<file path="config.mk">
export PLATFORM = asap7
export DESIGN_NAME = mem_port_arbiter
export DESIGN_NICKNAME = d
export VERILOG_FILES = /design/src/rtl/mem_arb_pkg.sv /design/src/rtl/mem_port_arbiter_rr_pick2.sv /design/src/rtl/mem_port_arbiter.sv
export SDC_FILE = /design/constraint.sdc
export NUM_CORES = 1
export LEC_CHECK = 0
export BUFFER_PORTS_ARGS = -buffer_cell BUFx2_ASAP7_75t_R
export CAP_MARGIN = 20
export CORE_ASPECT_RATIO = 0.5
export CORE_MARGIN = 1.5
export CORE_UTILIZATION = 51
export CORNER = BC
export DETAILED_ROUTE_END_ITERATION = 10
export PLACE_DENSITY = 0.83
export SLEW_MARGIN = 30
export SYNTH_ARGS = -nofsm -noshare
export SYNTH_HDL_FRONTEND = slang
export SYNTH_SLANG_ARGS = --single-unit
export TNS_END_PERCENT = 1
</file>
<file path="constraint.sdc">
# times in ps, capacitances in fF
create_clock -name clk -period 240 [get_ports clk]
set_clock_uncertainty 10 [all_clocks]
set_input_delay 0 -clock clk [delete_from_list [all_inputs] [get_ports clk]]
set_output_delay 0 -clock clk [all_outputs]
set_load 1 [all_outputs]
</file>
<file path="src/rtl/mem_arb_pkg.sv">
// Shared constants for the memory-port arbiter and its neighbours.
// Latency: n/a (package only).
// Backpressure: n/a (package only).
//
// Contents: FSM state encoding, requester port IDs, access-size codes
// (common with memory_controller and main_decoder), the timeout counter
// width and a small command-control struct used on the select path.
package mem_arb_pkg;

   // Sequencer states
   localparam logic [1:0] ST_IDLE  = 2'd0;
   localparam logic [1:0] ST_READ  = 2'd1;
   localparam logic [1:0] ST_WRITE = 2'd2;
   localparam logic [1:0] ST_RESP  = 2'd3;

   // Requester port IDs
   localparam logic PORT_CORE = 1'b0;
   localparam logic PORT_LOAD = 1'b1;

   // Access sizes
   localparam logic [1:0] SIZE_BYTE  = 2'd0;
   localparam logic [1:0] SIZE_HALF  = 2'd1;
   localparam logic [1:0] SIZE_WORD  = 2'd2;
   localparam logic [1:0] SIZE_DWORD = 2'd3;

   // Wide enough for the largest supported TIMEOUT (65535)
   localparam int TMO_CNT_W = 16;

   typedef struct packed {
      logic       we;
      logic [1:0] size;
      logic       uns;
   } cmd_ctl_t;

   // First busy state for a freshly granted command
   function automatic logic [1:0] first_busy_state(input logic we);
      return we ? ST_WRITE : ST_READ;
   endfunction

endpackage

</file>
<file path="src/rtl/mem_port_arbiter_rr_pick2.sv">
// Two-way round-robin pick: chooses one of two level requests.
// Latency: combinational, zero cycles.
// Backpressure: none; caller decides when the pick is consumed.
//
// Ports:
//   i_req0, i_req1  request levels of port 0 / port 1
//   i_last_grant    port that was served most recently
//   o_valid         at least one request present
//   o_owner         selected port (only meaningful when o_valid = 1)
module rr_pick2
   import mem_arb_pkg::*;
(
   input  logic i_req0,
   input  logic i_req1,
   input  logic i_last_grant,
   output logic o_valid,
   output logic o_owner
);

   assign o_valid = i_req0 | i_req1;

   always_comb begin
      o_owner = PORT_CORE;
      if (i_req0 && i_req1) begin
         // Tie: the port that did not win last time goes next
         o_owner = ~i_last_grant;
      end else if (i_req1) begin
         o_owner = PORT_LOAD;
      end
   end

endmodule

</file>
<file path="src/rtl/mem_port_arbiter.sv">
// Arbitrates core (port 0) and loader (port 1) onto the single memory_controller path.
// Latency: gnt+strobe 1 cycle after request; write done at cycle 2, read done 1 cycle after mc_read_done.
// Backpressure: one transaction in flight; a requester holds req/command until its gnt pulse.
//
// Ports:
//   clk, reset_n               clock, synchronous active-low reset
//   m0_* / m1_*                requester ports (req level, command, gnt/done pulses, rdata)
//   mc_re, mc_we, mc_addr,     registered strobes and command toward memory_controller
//   mc_wdata, mc_size, mc_unsigned
//   mc_rdata, mc_read_done     read data and completion from memory_controller
//   timeout_err                pulse alongside done when a read gave up waiting
module mem_port_arbiter
   import mem_arb_pkg::*;
#(
   parameter int ADDR_W  = 64,
   parameter int DATA_W  = 64,
   parameter int TIMEOUT = 255
) (
   input  logic              clk,
   input  logic              reset_n,

   input  logic              m0_req,
   input  logic              m0_we,
   input  logic [ADDR_W-1:0] m0_addr,
   input  logic [DATA_W-1:0] m0_wdata,
   input  logic [1:0]        m0_size,
   input  logic              m0_unsigned,
   output logic              m0_gnt,
   output logic              m0_done,
   output logic [DATA_W-1:0] m0_rdata,

   input  logic              m1_req,
   input  logic              m1_we,
   input  logic [ADDR_W-1:0] m1_addr,
   input  logic [DATA_W-1:0] m1_wdata,
   input  logic [1:0]        m1_size,
   input  logic              m1_unsigned,
   output logic              m1_gnt,
   output logic              m1_done,
   output logic [DATA_W-1:0] m1_rdata,

   output logic              mc_re,
   output logic              mc_we,
   output logic [ADDR_W-1:0] mc_addr,
   output logic [DATA_W-1:0] mc_wdata,
   output logic [1:0]        mc_size,
   output logic              mc_unsigned,
   input  logic [DATA_W-1:0] mc_rdata,
   input  logic              mc_read_done,
   output logic              timeout_err
);

   // Counter value seen in the last READ cycle the memory is allowed
   localparam logic [TMO_CNT_W-1:0] TMO_LAST = TMO_CNT_W'(TIMEOUT - 1);

   logic [1:0]           r_state;
   logic                 r_owner;
   logic                 r_last_grant;
   logic [TMO_CNT_W-1:0] r_cnt;
   logic [1:0]           r_gnt;
   logic [1:0]           r_done;
   logic [DATA_W-1:0]    r_rdata0;
   logic [DATA_W-1:0]    r_rdata1;
   logic                 r_mc_re;
   logic                 r_mc_we;
   logic [ADDR_W-1:0]    r_mc_addr;
   logic [DATA_W-1:0]    r_mc_wdata;
   logic [1:0]           r_mc_size;
   logic                 r_mc_unsigned;
   logic                 r_timeout_err;

   logic                 w_pick_vld;
   logic                 w_pick_owner;
   logic [ADDR_W-1:0]    w_sel_addr;
   logic [DATA_W-1:0]    w_sel_wdata;
   cmd_ctl_t             w_sel_ctl;
   logic                 w_tmo_hit;

   rr_pick2 u_pick (
      .i_req0       (m0_req),
      .i_req1       (m1_req),
      .i_last_grant (r_last_grant),
      .o_valid      (w_pick_vld),
      .o_owner      (w_pick_owner)
   );

   // Command of whichever port the picker selected
   always_comb begin
      w_sel_addr     = m0_addr;
      w_sel_wdata    = m0_wdata;
      w_sel_ctl.we   = m0_we;
      w_sel_ctl.size = m0_size;
      w_sel_ctl.uns  = m0_unsigned;
      if (w_pick_owner == PORT_LOAD) begin
         w_sel_addr     = m1_addr;
         w_sel_wdata    = m1_wdata;
         w_sel_ctl.we   = m1_we;
         w_sel_ctl.size = m1_size;
         w_sel_ctl.uns  = m1_unsigned;
      end
   end

   assign w_tmo_hit = (r_cnt == TMO_LAST);

   always_ff @(posedge clk) begin
      if (!reset_n) begin
         r_state       <= ST_IDLE;
         r_owner       <= PORT_CORE;
         r_last_grant  <= PORT_LOAD;   // so the core wins the first tie
         r_cnt         <= '0;
         r_gnt         <= '0;
         r_done        <= '0;
         r_rdata0      <= '0;
         r_rdata1      <= '0;
         r_mc_re       <= 1'b0;
         r_mc_we       <= 1'b0;
         r_mc_addr     <= '0;
         r_mc_wdata    <= '0;
         r_mc_size     <= '0;
         r_mc_unsigned <= 1'b0;
         r_timeout_err <= 1'b0;
      end else begin
         // Pulse outputs default low; each state raises them for one cycle
         r_gnt         <= '0;
         r_done        <= '0;
         r_timeout_err <= 1'b0;

         case (r_state)
            ST_IDLE: begin
               if (w_pick_vld) begin
                  r_owner             <= w_pick_owner;
                  r_mc_addr           <= w_sel_addr;
                  r_mc_wdata          <= w_sel_wdata;
                  r_mc_size           <= w_sel_ctl.size;
                  r_mc_unsigned       <= w_sel_ctl.uns;
                  r_mc_re             <= ~w_sel_ctl.we;
                  r_mc_we             <= w_sel_ctl.we;
                  r_cnt               <= '0;
                  r_gnt[w_pick_owner] <= 1'b1;
                  r_state             <= first_busy_state(w_sel_ctl.we);
               end
            end

            ST_READ: begin
               r_cnt <= r_cnt + 1'b1;
               // Data arriving in the limit cycle takes priority over the timeout
               if (mc_read_done) begin
                  if (r_owner == PORT_LOAD) begin
                     r_rdata1 <= mc_rdata;
                  end else begin
                     r_rdata0 <= mc_rdata;
                  end
                  r_mc_re        <= 1'b0;
                  r_done[r_owner] <= 1'b1;
                  r_state        <= ST_RESP;
               end else if (w_tmo_hit) begin
                  if (r_owner == PORT_LOAD) begin
                     r_rdata1 <= '0;
                  end else begin
                     r_rdata0 <= '0;
                  end
                  r_mc_re         <= 1'b0;
                  r_done[r_owner] <= 1'b1;
                  r_timeout_err   <= 1'b1;
                  r_state         <= ST_RESP;
               end
            end

            ST_WRITE: begin
               r_mc_we         <= 1'b0;
               r_done[r_owner] <= 1'b1;
               r_state         <= ST_RESP;
            end

            ST_RESP: begin
               r_last_grant <= r_owner;
               r_cnt        <= '0;
               r_state      <= ST_IDLE;
            end

            default: begin
               r_mc_re <= 1'b0;
               r_mc_we <= 1'b0;
               r_state <= ST_IDLE;
            end
         endcase
      end
   end

   assign m0_gnt      = r_gnt[PORT_CORE];
   assign m1_gnt      = r_gnt[PORT_LOAD];
   assign m0_done     = r_done[PORT_CORE];
   assign m1_done     = r_done[PORT_LOAD];
   assign m0_rdata    = r_rdata0;
   assign m1_rdata    = r_rdata1;
   assign mc_re       = r_mc_re;
   assign mc_we       = r_mc_we;
   assign mc_addr     = r_mc_addr;
   assign mc_wdata    = r_mc_wdata;
   assign mc_size     = r_mc_size;
   assign mc_unsigned = r_mc_unsigned;
   assign timeout_err = r_timeout_err;

endmodule

</file>
==> impl_results.md, run 1 <==
- Clock-pin slew on the worst setup and hold paths: 15 ps
- Min cycle time layout: 255.8 ps
- Crit end category: flip-flop
- Horiz. Die Dim: 30.93 um
- CP top delay family: buffers and inverters
- DP Area: 240.0 um2
- Final number of hold-violating endpoints: 39
- Post-Synthesis Cells: 1676
- Crit-path max FO: 55
- Routed vias: 23734
- Leakage: 224.8 nW
- Reg2reg start: r_state[0]
- Worst path required time: 290 ps
- Vias in the first global route: 18977
- Critical Path AT: 306 ps
- Combinational share of power: 0.333
- CTS tree: done
- DRT M2 WL: 2126 um
- DR DRC count: 0
- Commonest non-fill, non-tap cell in the layout: BUFx2
- Area of all placed cells without fillers: 321.0 um2
- Total Power: 5.071 mW
- Headroom to the max-slew limit: 0.4965
- Hold_sp: m1_addr[39]
- Syn avg cell area: 0.1187 um2
- Sequential area share after synthesis: 0.4193
- Net Switching: 1.438 mW
- FMAX: 3909 MHz
- Ant diodes: 0
- Worst-path cell chain: OA21x2, NAND2x2, BUFx10, OR3x1, BUFx2, OA211x2, BUFx2
- Pwr/cell area: 15800 mW/mm2
- Status: finished with violations
- Count of final setup violators: 48
- Syn Nets: 2009
- Root Driver: BUFx8
- Crit share post-route: 1.066
- Share of post-route cells with drive strength above 1: 0.6959
- Most frequent cells in the layout: 1630 x BUFx2, 285 x INVx1, 284 x DFFHQNx1, 273 x AND2x2, 203 x AND3x1
- Routed WL: 8669 um
- Clk sinks: 286
- VDD IR max: 8.407 mV
- Mapped Area: 198.9 um2
- R2r worst-path depth: 7
- Fill cells: 1287
- Starting density of the core: 0.5184
- Core footprint: 383.7 um2
- CP max stage delay: 51 ps
- #FFs+latches synth: 286
- Worst setup path start: r_state[0]
- Num CTS Buffers: 15
- Pre-antenna DRT Iters: 4
- Final worst slack: -15.80 ps
- Final nets: 3561
- Buf/Inv on CP: 3
- I/O pins: 599
- Later-pin clock latency in the skew report: 65 ps
- Overflow after GRT: 0
- Worst-Margin Slew: 161.1 ps
- Vert. Die Dim: 16.96 um
- Routability cong.: 0.6009
- CP startpoint kind: flip-flop
- Pin count of the biggest net entering global routing: 79
- Logic depth of the worst setup path including buffers: 7
- Htree depth: 1
- Netlist cell types: 30
- Rows: 51
- Layout area overhead: 61.38%
- P_int: 3.633 mW
- Die area: 524.7 um2
- I/O Buffers: 598
- Slew Viols, Final: 0
- Initial DRC Count: 627
- Global-route wire length before repair: 10070 um
- Sequential Power Share: 0.411
- Critical path class: reg2reg
- M3 routed WL: 4327 um
- WL/cell: 2.577 um
- Ys Warns: 1
- RSZ-0062 raised after global routing: yes
- Failing checks: hold timing, setup timing
- Crit-path slowest cell: DFFHQNx2
- Worst-case clock buffer depth: 3
- Hold Path Class: in2reg
- # Max-Cap Violations: 0
- WHS Path Cells: 4
- Via/cell ratio: 7.055
- GRT Overall Usage: 0.1508
- M4 routed WL: 1128 um
- Sw frac: 0.2835
- HPWL after DPL: 4523 um
- Hold_ws: -22.05 ps
- CP most frequent cell: BUFx2
- Final antenna-violating net count: 0
- Pre-CTS setup slack: 21.16 ps
- Clock network power share: 0.256
==> per-layer routing <==
| metal | global-route usage | up-vias |
|---|---|---|
| M1 | - | 8573 |
| M2 | 0.2630 | 11887 |
| M3 | 0.3051 | 2483 |
| M4 | 0.06492 | 777 |
| M5 | 0.1124 | 6 |
| M6 | 0 | 8 |
| M7 | 0 | - |
==> sequential cells by signal, indices dropped and copies added, names as in the netlist <==
register and count:
r_cnt 16, mc_re 1, r_owner 1, r_last_grant 1
r_done 2, mc_we 1, r_gnt 2, mc_wdata 64
m0_rdata 64, mc_unsigned 1, r_state 2, mc_addr 64
timeout_err 1, m1_rdata 64, mc_size 2
==> timing repair <==
action,in CTS,in global routing
hold buffers,470,561
endpoints found under the hold margin,285,131
setup endpoints to repair,0,20
gates resized for setup,0,3
setup buffers,0,0
==> kinds of logic after synthesis <==
logic type,Yosys count,share of synthesized area
flops,286,0.4193
compound gates,311,0.1687
simple gates,657,0.2942
buf+inv,422,0.1178
==> path summary, 6_finish.rpt <==
path | endpoint | slack, ps
max | mc_addr[0] | -16
min | mc_addr[39] | -22
max reg2reg | mc_addr[0] | -16
min reg2reg | r_done[1] | 40
==> tightest hold or removal path, stage by stage <==
cell	delay, ps
BUFx2	10
AND2x2	13
OR3x1	11
OA211x2	16
==> Yosys cell counts, drive strengths merged <==
library cell / count / area [um2]
DFFHQN: 286 / 83.40
INV: 286 / 12.52
AND2: 273 / 23.88
AND3: 204 / 17.86
AO21: 145 / 14.43
OR3: 140 / 12.25
BUF: 136 / 10.91
OA211: 136 / 15.86
OA21: 16 / 1.633
AND4: 8 / 0.8311
AND5: 7 / 0.9914
NAND2: 7 / 0.6707
OR4: 7 / 0.7290
OAI21: 6 / 0.6998
NOR2: 5 / 0.4374
AO32: 4 / 0.4666
AOI21: 4 / 0.4666
NOR3: 2 / 0.4520
OR2: 2 / 0.1750
OR5: 2 / 0.2333
==> power by group through the flow <==
stage	clock network (mW)	registers [mW]	logic [mW]
3_3_place_gp	0	2.13	1.11
4_1_cts	1.28	2.07	1.29
5_1_grt	1.33	2.08	1.73
3_5_place_dp	0	2.13	1.12
6_report	1.30	2.08	1.69
2_1_floorplan	0	2.12	0.776
==> through the flow <==
stage               std cells    util  hold WS [ps]  setup TNS (ps)
global route             3364  0.8366        -24.85          -54.99
finish                   3364  0.8366        -22.05          -243.9
detailed placement       2308  0.6254         17.42               0
CTS                      2803  0.7298        -28.31               0
global placement         2308  0.6254         16.88               0
floorplan                1676       -        -2.659               0
==> area by class of cell <==
type | instances | area, um2 | share of cell area
multi-input cells | 968 | 92.07 | 0.2868
repair buffers | 1671 | 123.5 | 0.3846
clock inverters | 1 | 0.1166 | 0.0003634
well taps | 128 | 3.732 | 0.01163
flip-flops and latches | 286 | 83.43 | 0.2599
inverters | 286 | 12.52 | 0.03902
clock buffers | 24 | 5.657 | 0.01762
No activity file was read; power rests on OpenSTA's default activity.
==> inputs of run 2 (changes only) <==
Settings changed: PLACE_DENSITY 0.83 to not set, PLACE_DENSITY_LB_ADDON set to 0.15.
==> run 2 against run 1 <==
The run still ends with hold timing, setup timing unresolved. Count of clock-buffer cells in the layout is 1 lower. Critical path type unchanged. Maximum frequency down 2.3%. Critical path depth up 1. Global-route usage rose by 0.068 points. Cell count up 0.12%. Largest cell class unchanged. Total power fell by 0.19%. Non-clock buffer count increased by 6.
==> impl_results.md, run 2 (same netlist as run 1, synthesis figures left out) <==
- Starting density of the core: 0.5184 (unchanged)
- CP max stage delay: 46 ps (-5 ps)
- Critical Path AT: 311 ps (+5 ps)
- Pin count of the biggest net entering global routing: 73 (-7.6%)
- Min cycle time layout: 261.8 ps (+5.983 ps)
- Final number of hold-violating endpoints: 70 (+79%)
- Vias in the first global route: 18646 (-1.7%)
- Layout area overhead: 62.04%
- Worst-case clock buffer depth: 3 (unchanged)
- Final nets: 3567 (+0.17%)
- Rows: 51 (unchanged)
- HPWL after DPL: 4611 um (+1.9%)
- Clk sinks: 286 (unchanged)
- Total Power: 5.062 mW (-0.19%)
- Count of final setup violators: 37 (-23%)
- Overflow after GRT: 0 (unchanged)
- Slew Viols, Final: 0 (unchanged)
- GRT Overall Usage: 0.1515 (+0.0006774)
- Pwr/cell area: 15710 mW/mm2 (-0.59%)
- Num CTS Buffers: 15 (unchanged)
- I/O Buffers: 598 (unchanged)
- Routed WL: 8257 um (-4.8%)
- # Max-Cap Violations: 0 (unchanged)
- I/O pins: 599 (unchanged)
- Status: finished with violations
- Core footprint: 383.7 um2 (unchanged)
- Leakage: 225.8 nW (+0.45%)
- Final worst slack: -21.78 ps (-5.983 ps)
- Hold_ws: -25.60 ps (-3.550 ps)
- Failing checks: hold timing, setup timing
- Commonest non-fill, non-tap cell in the layout: BUFx2
- Hold Path Class: in2reg
- Global Route M2 Usage: 0.2620 (-0.001005)
- Initial DRC Count: 620 (-1.1%)
- CP most frequent cell: BUFx2
- GR Util M3: 0.2988 (-0.006297)
- Non-filler instance count after layout: 3368 (+0.12%)
- Grt peak-use layer: M3
- Worst path required time: 289 ps (about the same)
- Worst-Margin Slew: 139.7 ps (-21.48 ps)
- Util after Layout: 0.8400 (+0.003420)
- Setup_tns: -267.0 ps (-23.09 ps)
- Die area: 524.7 um2 (unchanged)
- Horiz. Die Dim: 30.93 um (unchanged)
- Later-pin clock latency in the skew report: 66 ps (+2 ps)
- Crit-path max FO: 67 (+22%)
- Vert. Die Dim: 16.96 um (unchanged)
- Crit end category: flip-flop
- DR DRC count: 0 (unchanged)
- Ant diodes: 0 (unchanged)
- CP top delay family: buffers and inverters
- Via/cell ratio: 6.880 (-2.5%)
- Inst Count DP: 2309 (+0.043%)
- Pre-antenna DRT Iters: 4 (unchanged)
- Share of post-route cells with drive strength above 1: 0.6966 (about the same)
- WL/cell: 2.452 um (-4.9%)
- Htree depth: 1 (unchanged)
- Routability cong.: 0.6059 (+0.83%)
- Global-route wire length before repair: 10050 um (-0.25%)
- Critical path class: reg2reg
- Clock-pin slew on the worst setup and hold paths: 19 ps (+3 ps)
- GRT M4 Usage: 0.07580 (+0.01088)
- VDD IR max: 7.784 mV (-7.4%)
- Routed vias: 23172 (-2.4%)
- Most frequent cells in the layout: 1632 x BUFx2, 285 x INVx1, 283 x DFFHQNx1, 270 x AND2x2, 203 x AND3x1
- Root Driver: BUFx8
- Buf/Inv on CP: 4 (+1)
- Worst-path cell chain: OAI21x1, BUFx24, AND2x2, BUFx2, OR3x1, BUFx2, OA211x2, BUFx2
- Crit-path slowest cell: DFFHQNx1
- Headroom to the max-slew limit: 0.5636 (+0.06712)
- CP startpoint kind: flip-flop
- Crit share post-route: 1.091 (+0.02493)
- FMAX: 3820 MHz (-2.3%)
- CTS tree: done
- Final antenna-violating net count: 0 (unchanged)
run 2: changes by cell type in the layout (fill, tap and decap cells not counted), sizes merged:
cell | before | now
BUF | 1695 | 1700
INV | 287 | 286
run 2: where the power goes:
part           internal [mW]  switching [mW]  leakage (nW)  total, mW
Sequential              2.02          0.0572          46.7       2.08
Clock                  0.675           0.644          5.72       1.32
Combinational          0.961           0.703           173       1.66
run 2: layout make-up:
cell class,instances,area [um2]
sequential,286,83.44
timing repair buffer,1677,124.5
inverter,286,12.52
clock buffer,23,5.861
multi-input combinational,968,92.25
fill,1384,61.38
tap,128,3.732
run 2: final timing paths:
| kind | from | end | slack [ps] | depth (start not counted) |
|---|---|---|---|---|
| setup / recovery | r_last_grant | mc_wdata[22] | -22 | 8 |
| hold / removal | m0_addr[16] | mc_addr[16] | -26 | 4 |
| setup reg to reg | r_last_grant | mc_wdata[22] | -22 | 8 |
| hold reg to reg | r_owner | r_done[0] | 40 | 1 |
run 2: layer usage:
metal	vias to the layer above	wire length [um]
M7	-	0
M6	8	24
M3	2334	4065
M1	8583	-
M4	710	1167
M5	10	959
M2	11527	2039
run 2: worst min-delay path: stages:
cell and delay [ps]:
BUFx2 10, AND2x2 13, OR3x1 10, OA211x2 16
run 2: through the flow:
step / cell area (um2) / setup slack (ps)
floorplan: 198.9 / 27.57
global placement: 240.4 / 23.64
detailed placement: 240.4 / 22.86
CTS: 280.5 / 5.251
global route: 322.3 / -11.52
finish: 322.3 / -21.78
run 2: repair_timing:
action / in CTS / in global routing
hold buffers: 469 / 564
setup buffers: 0 / 2
endpoints found under the hold margin: 280 / 134
endpoints found under the setup margin: 0 / 16
gates resized for setup: 0 / 9
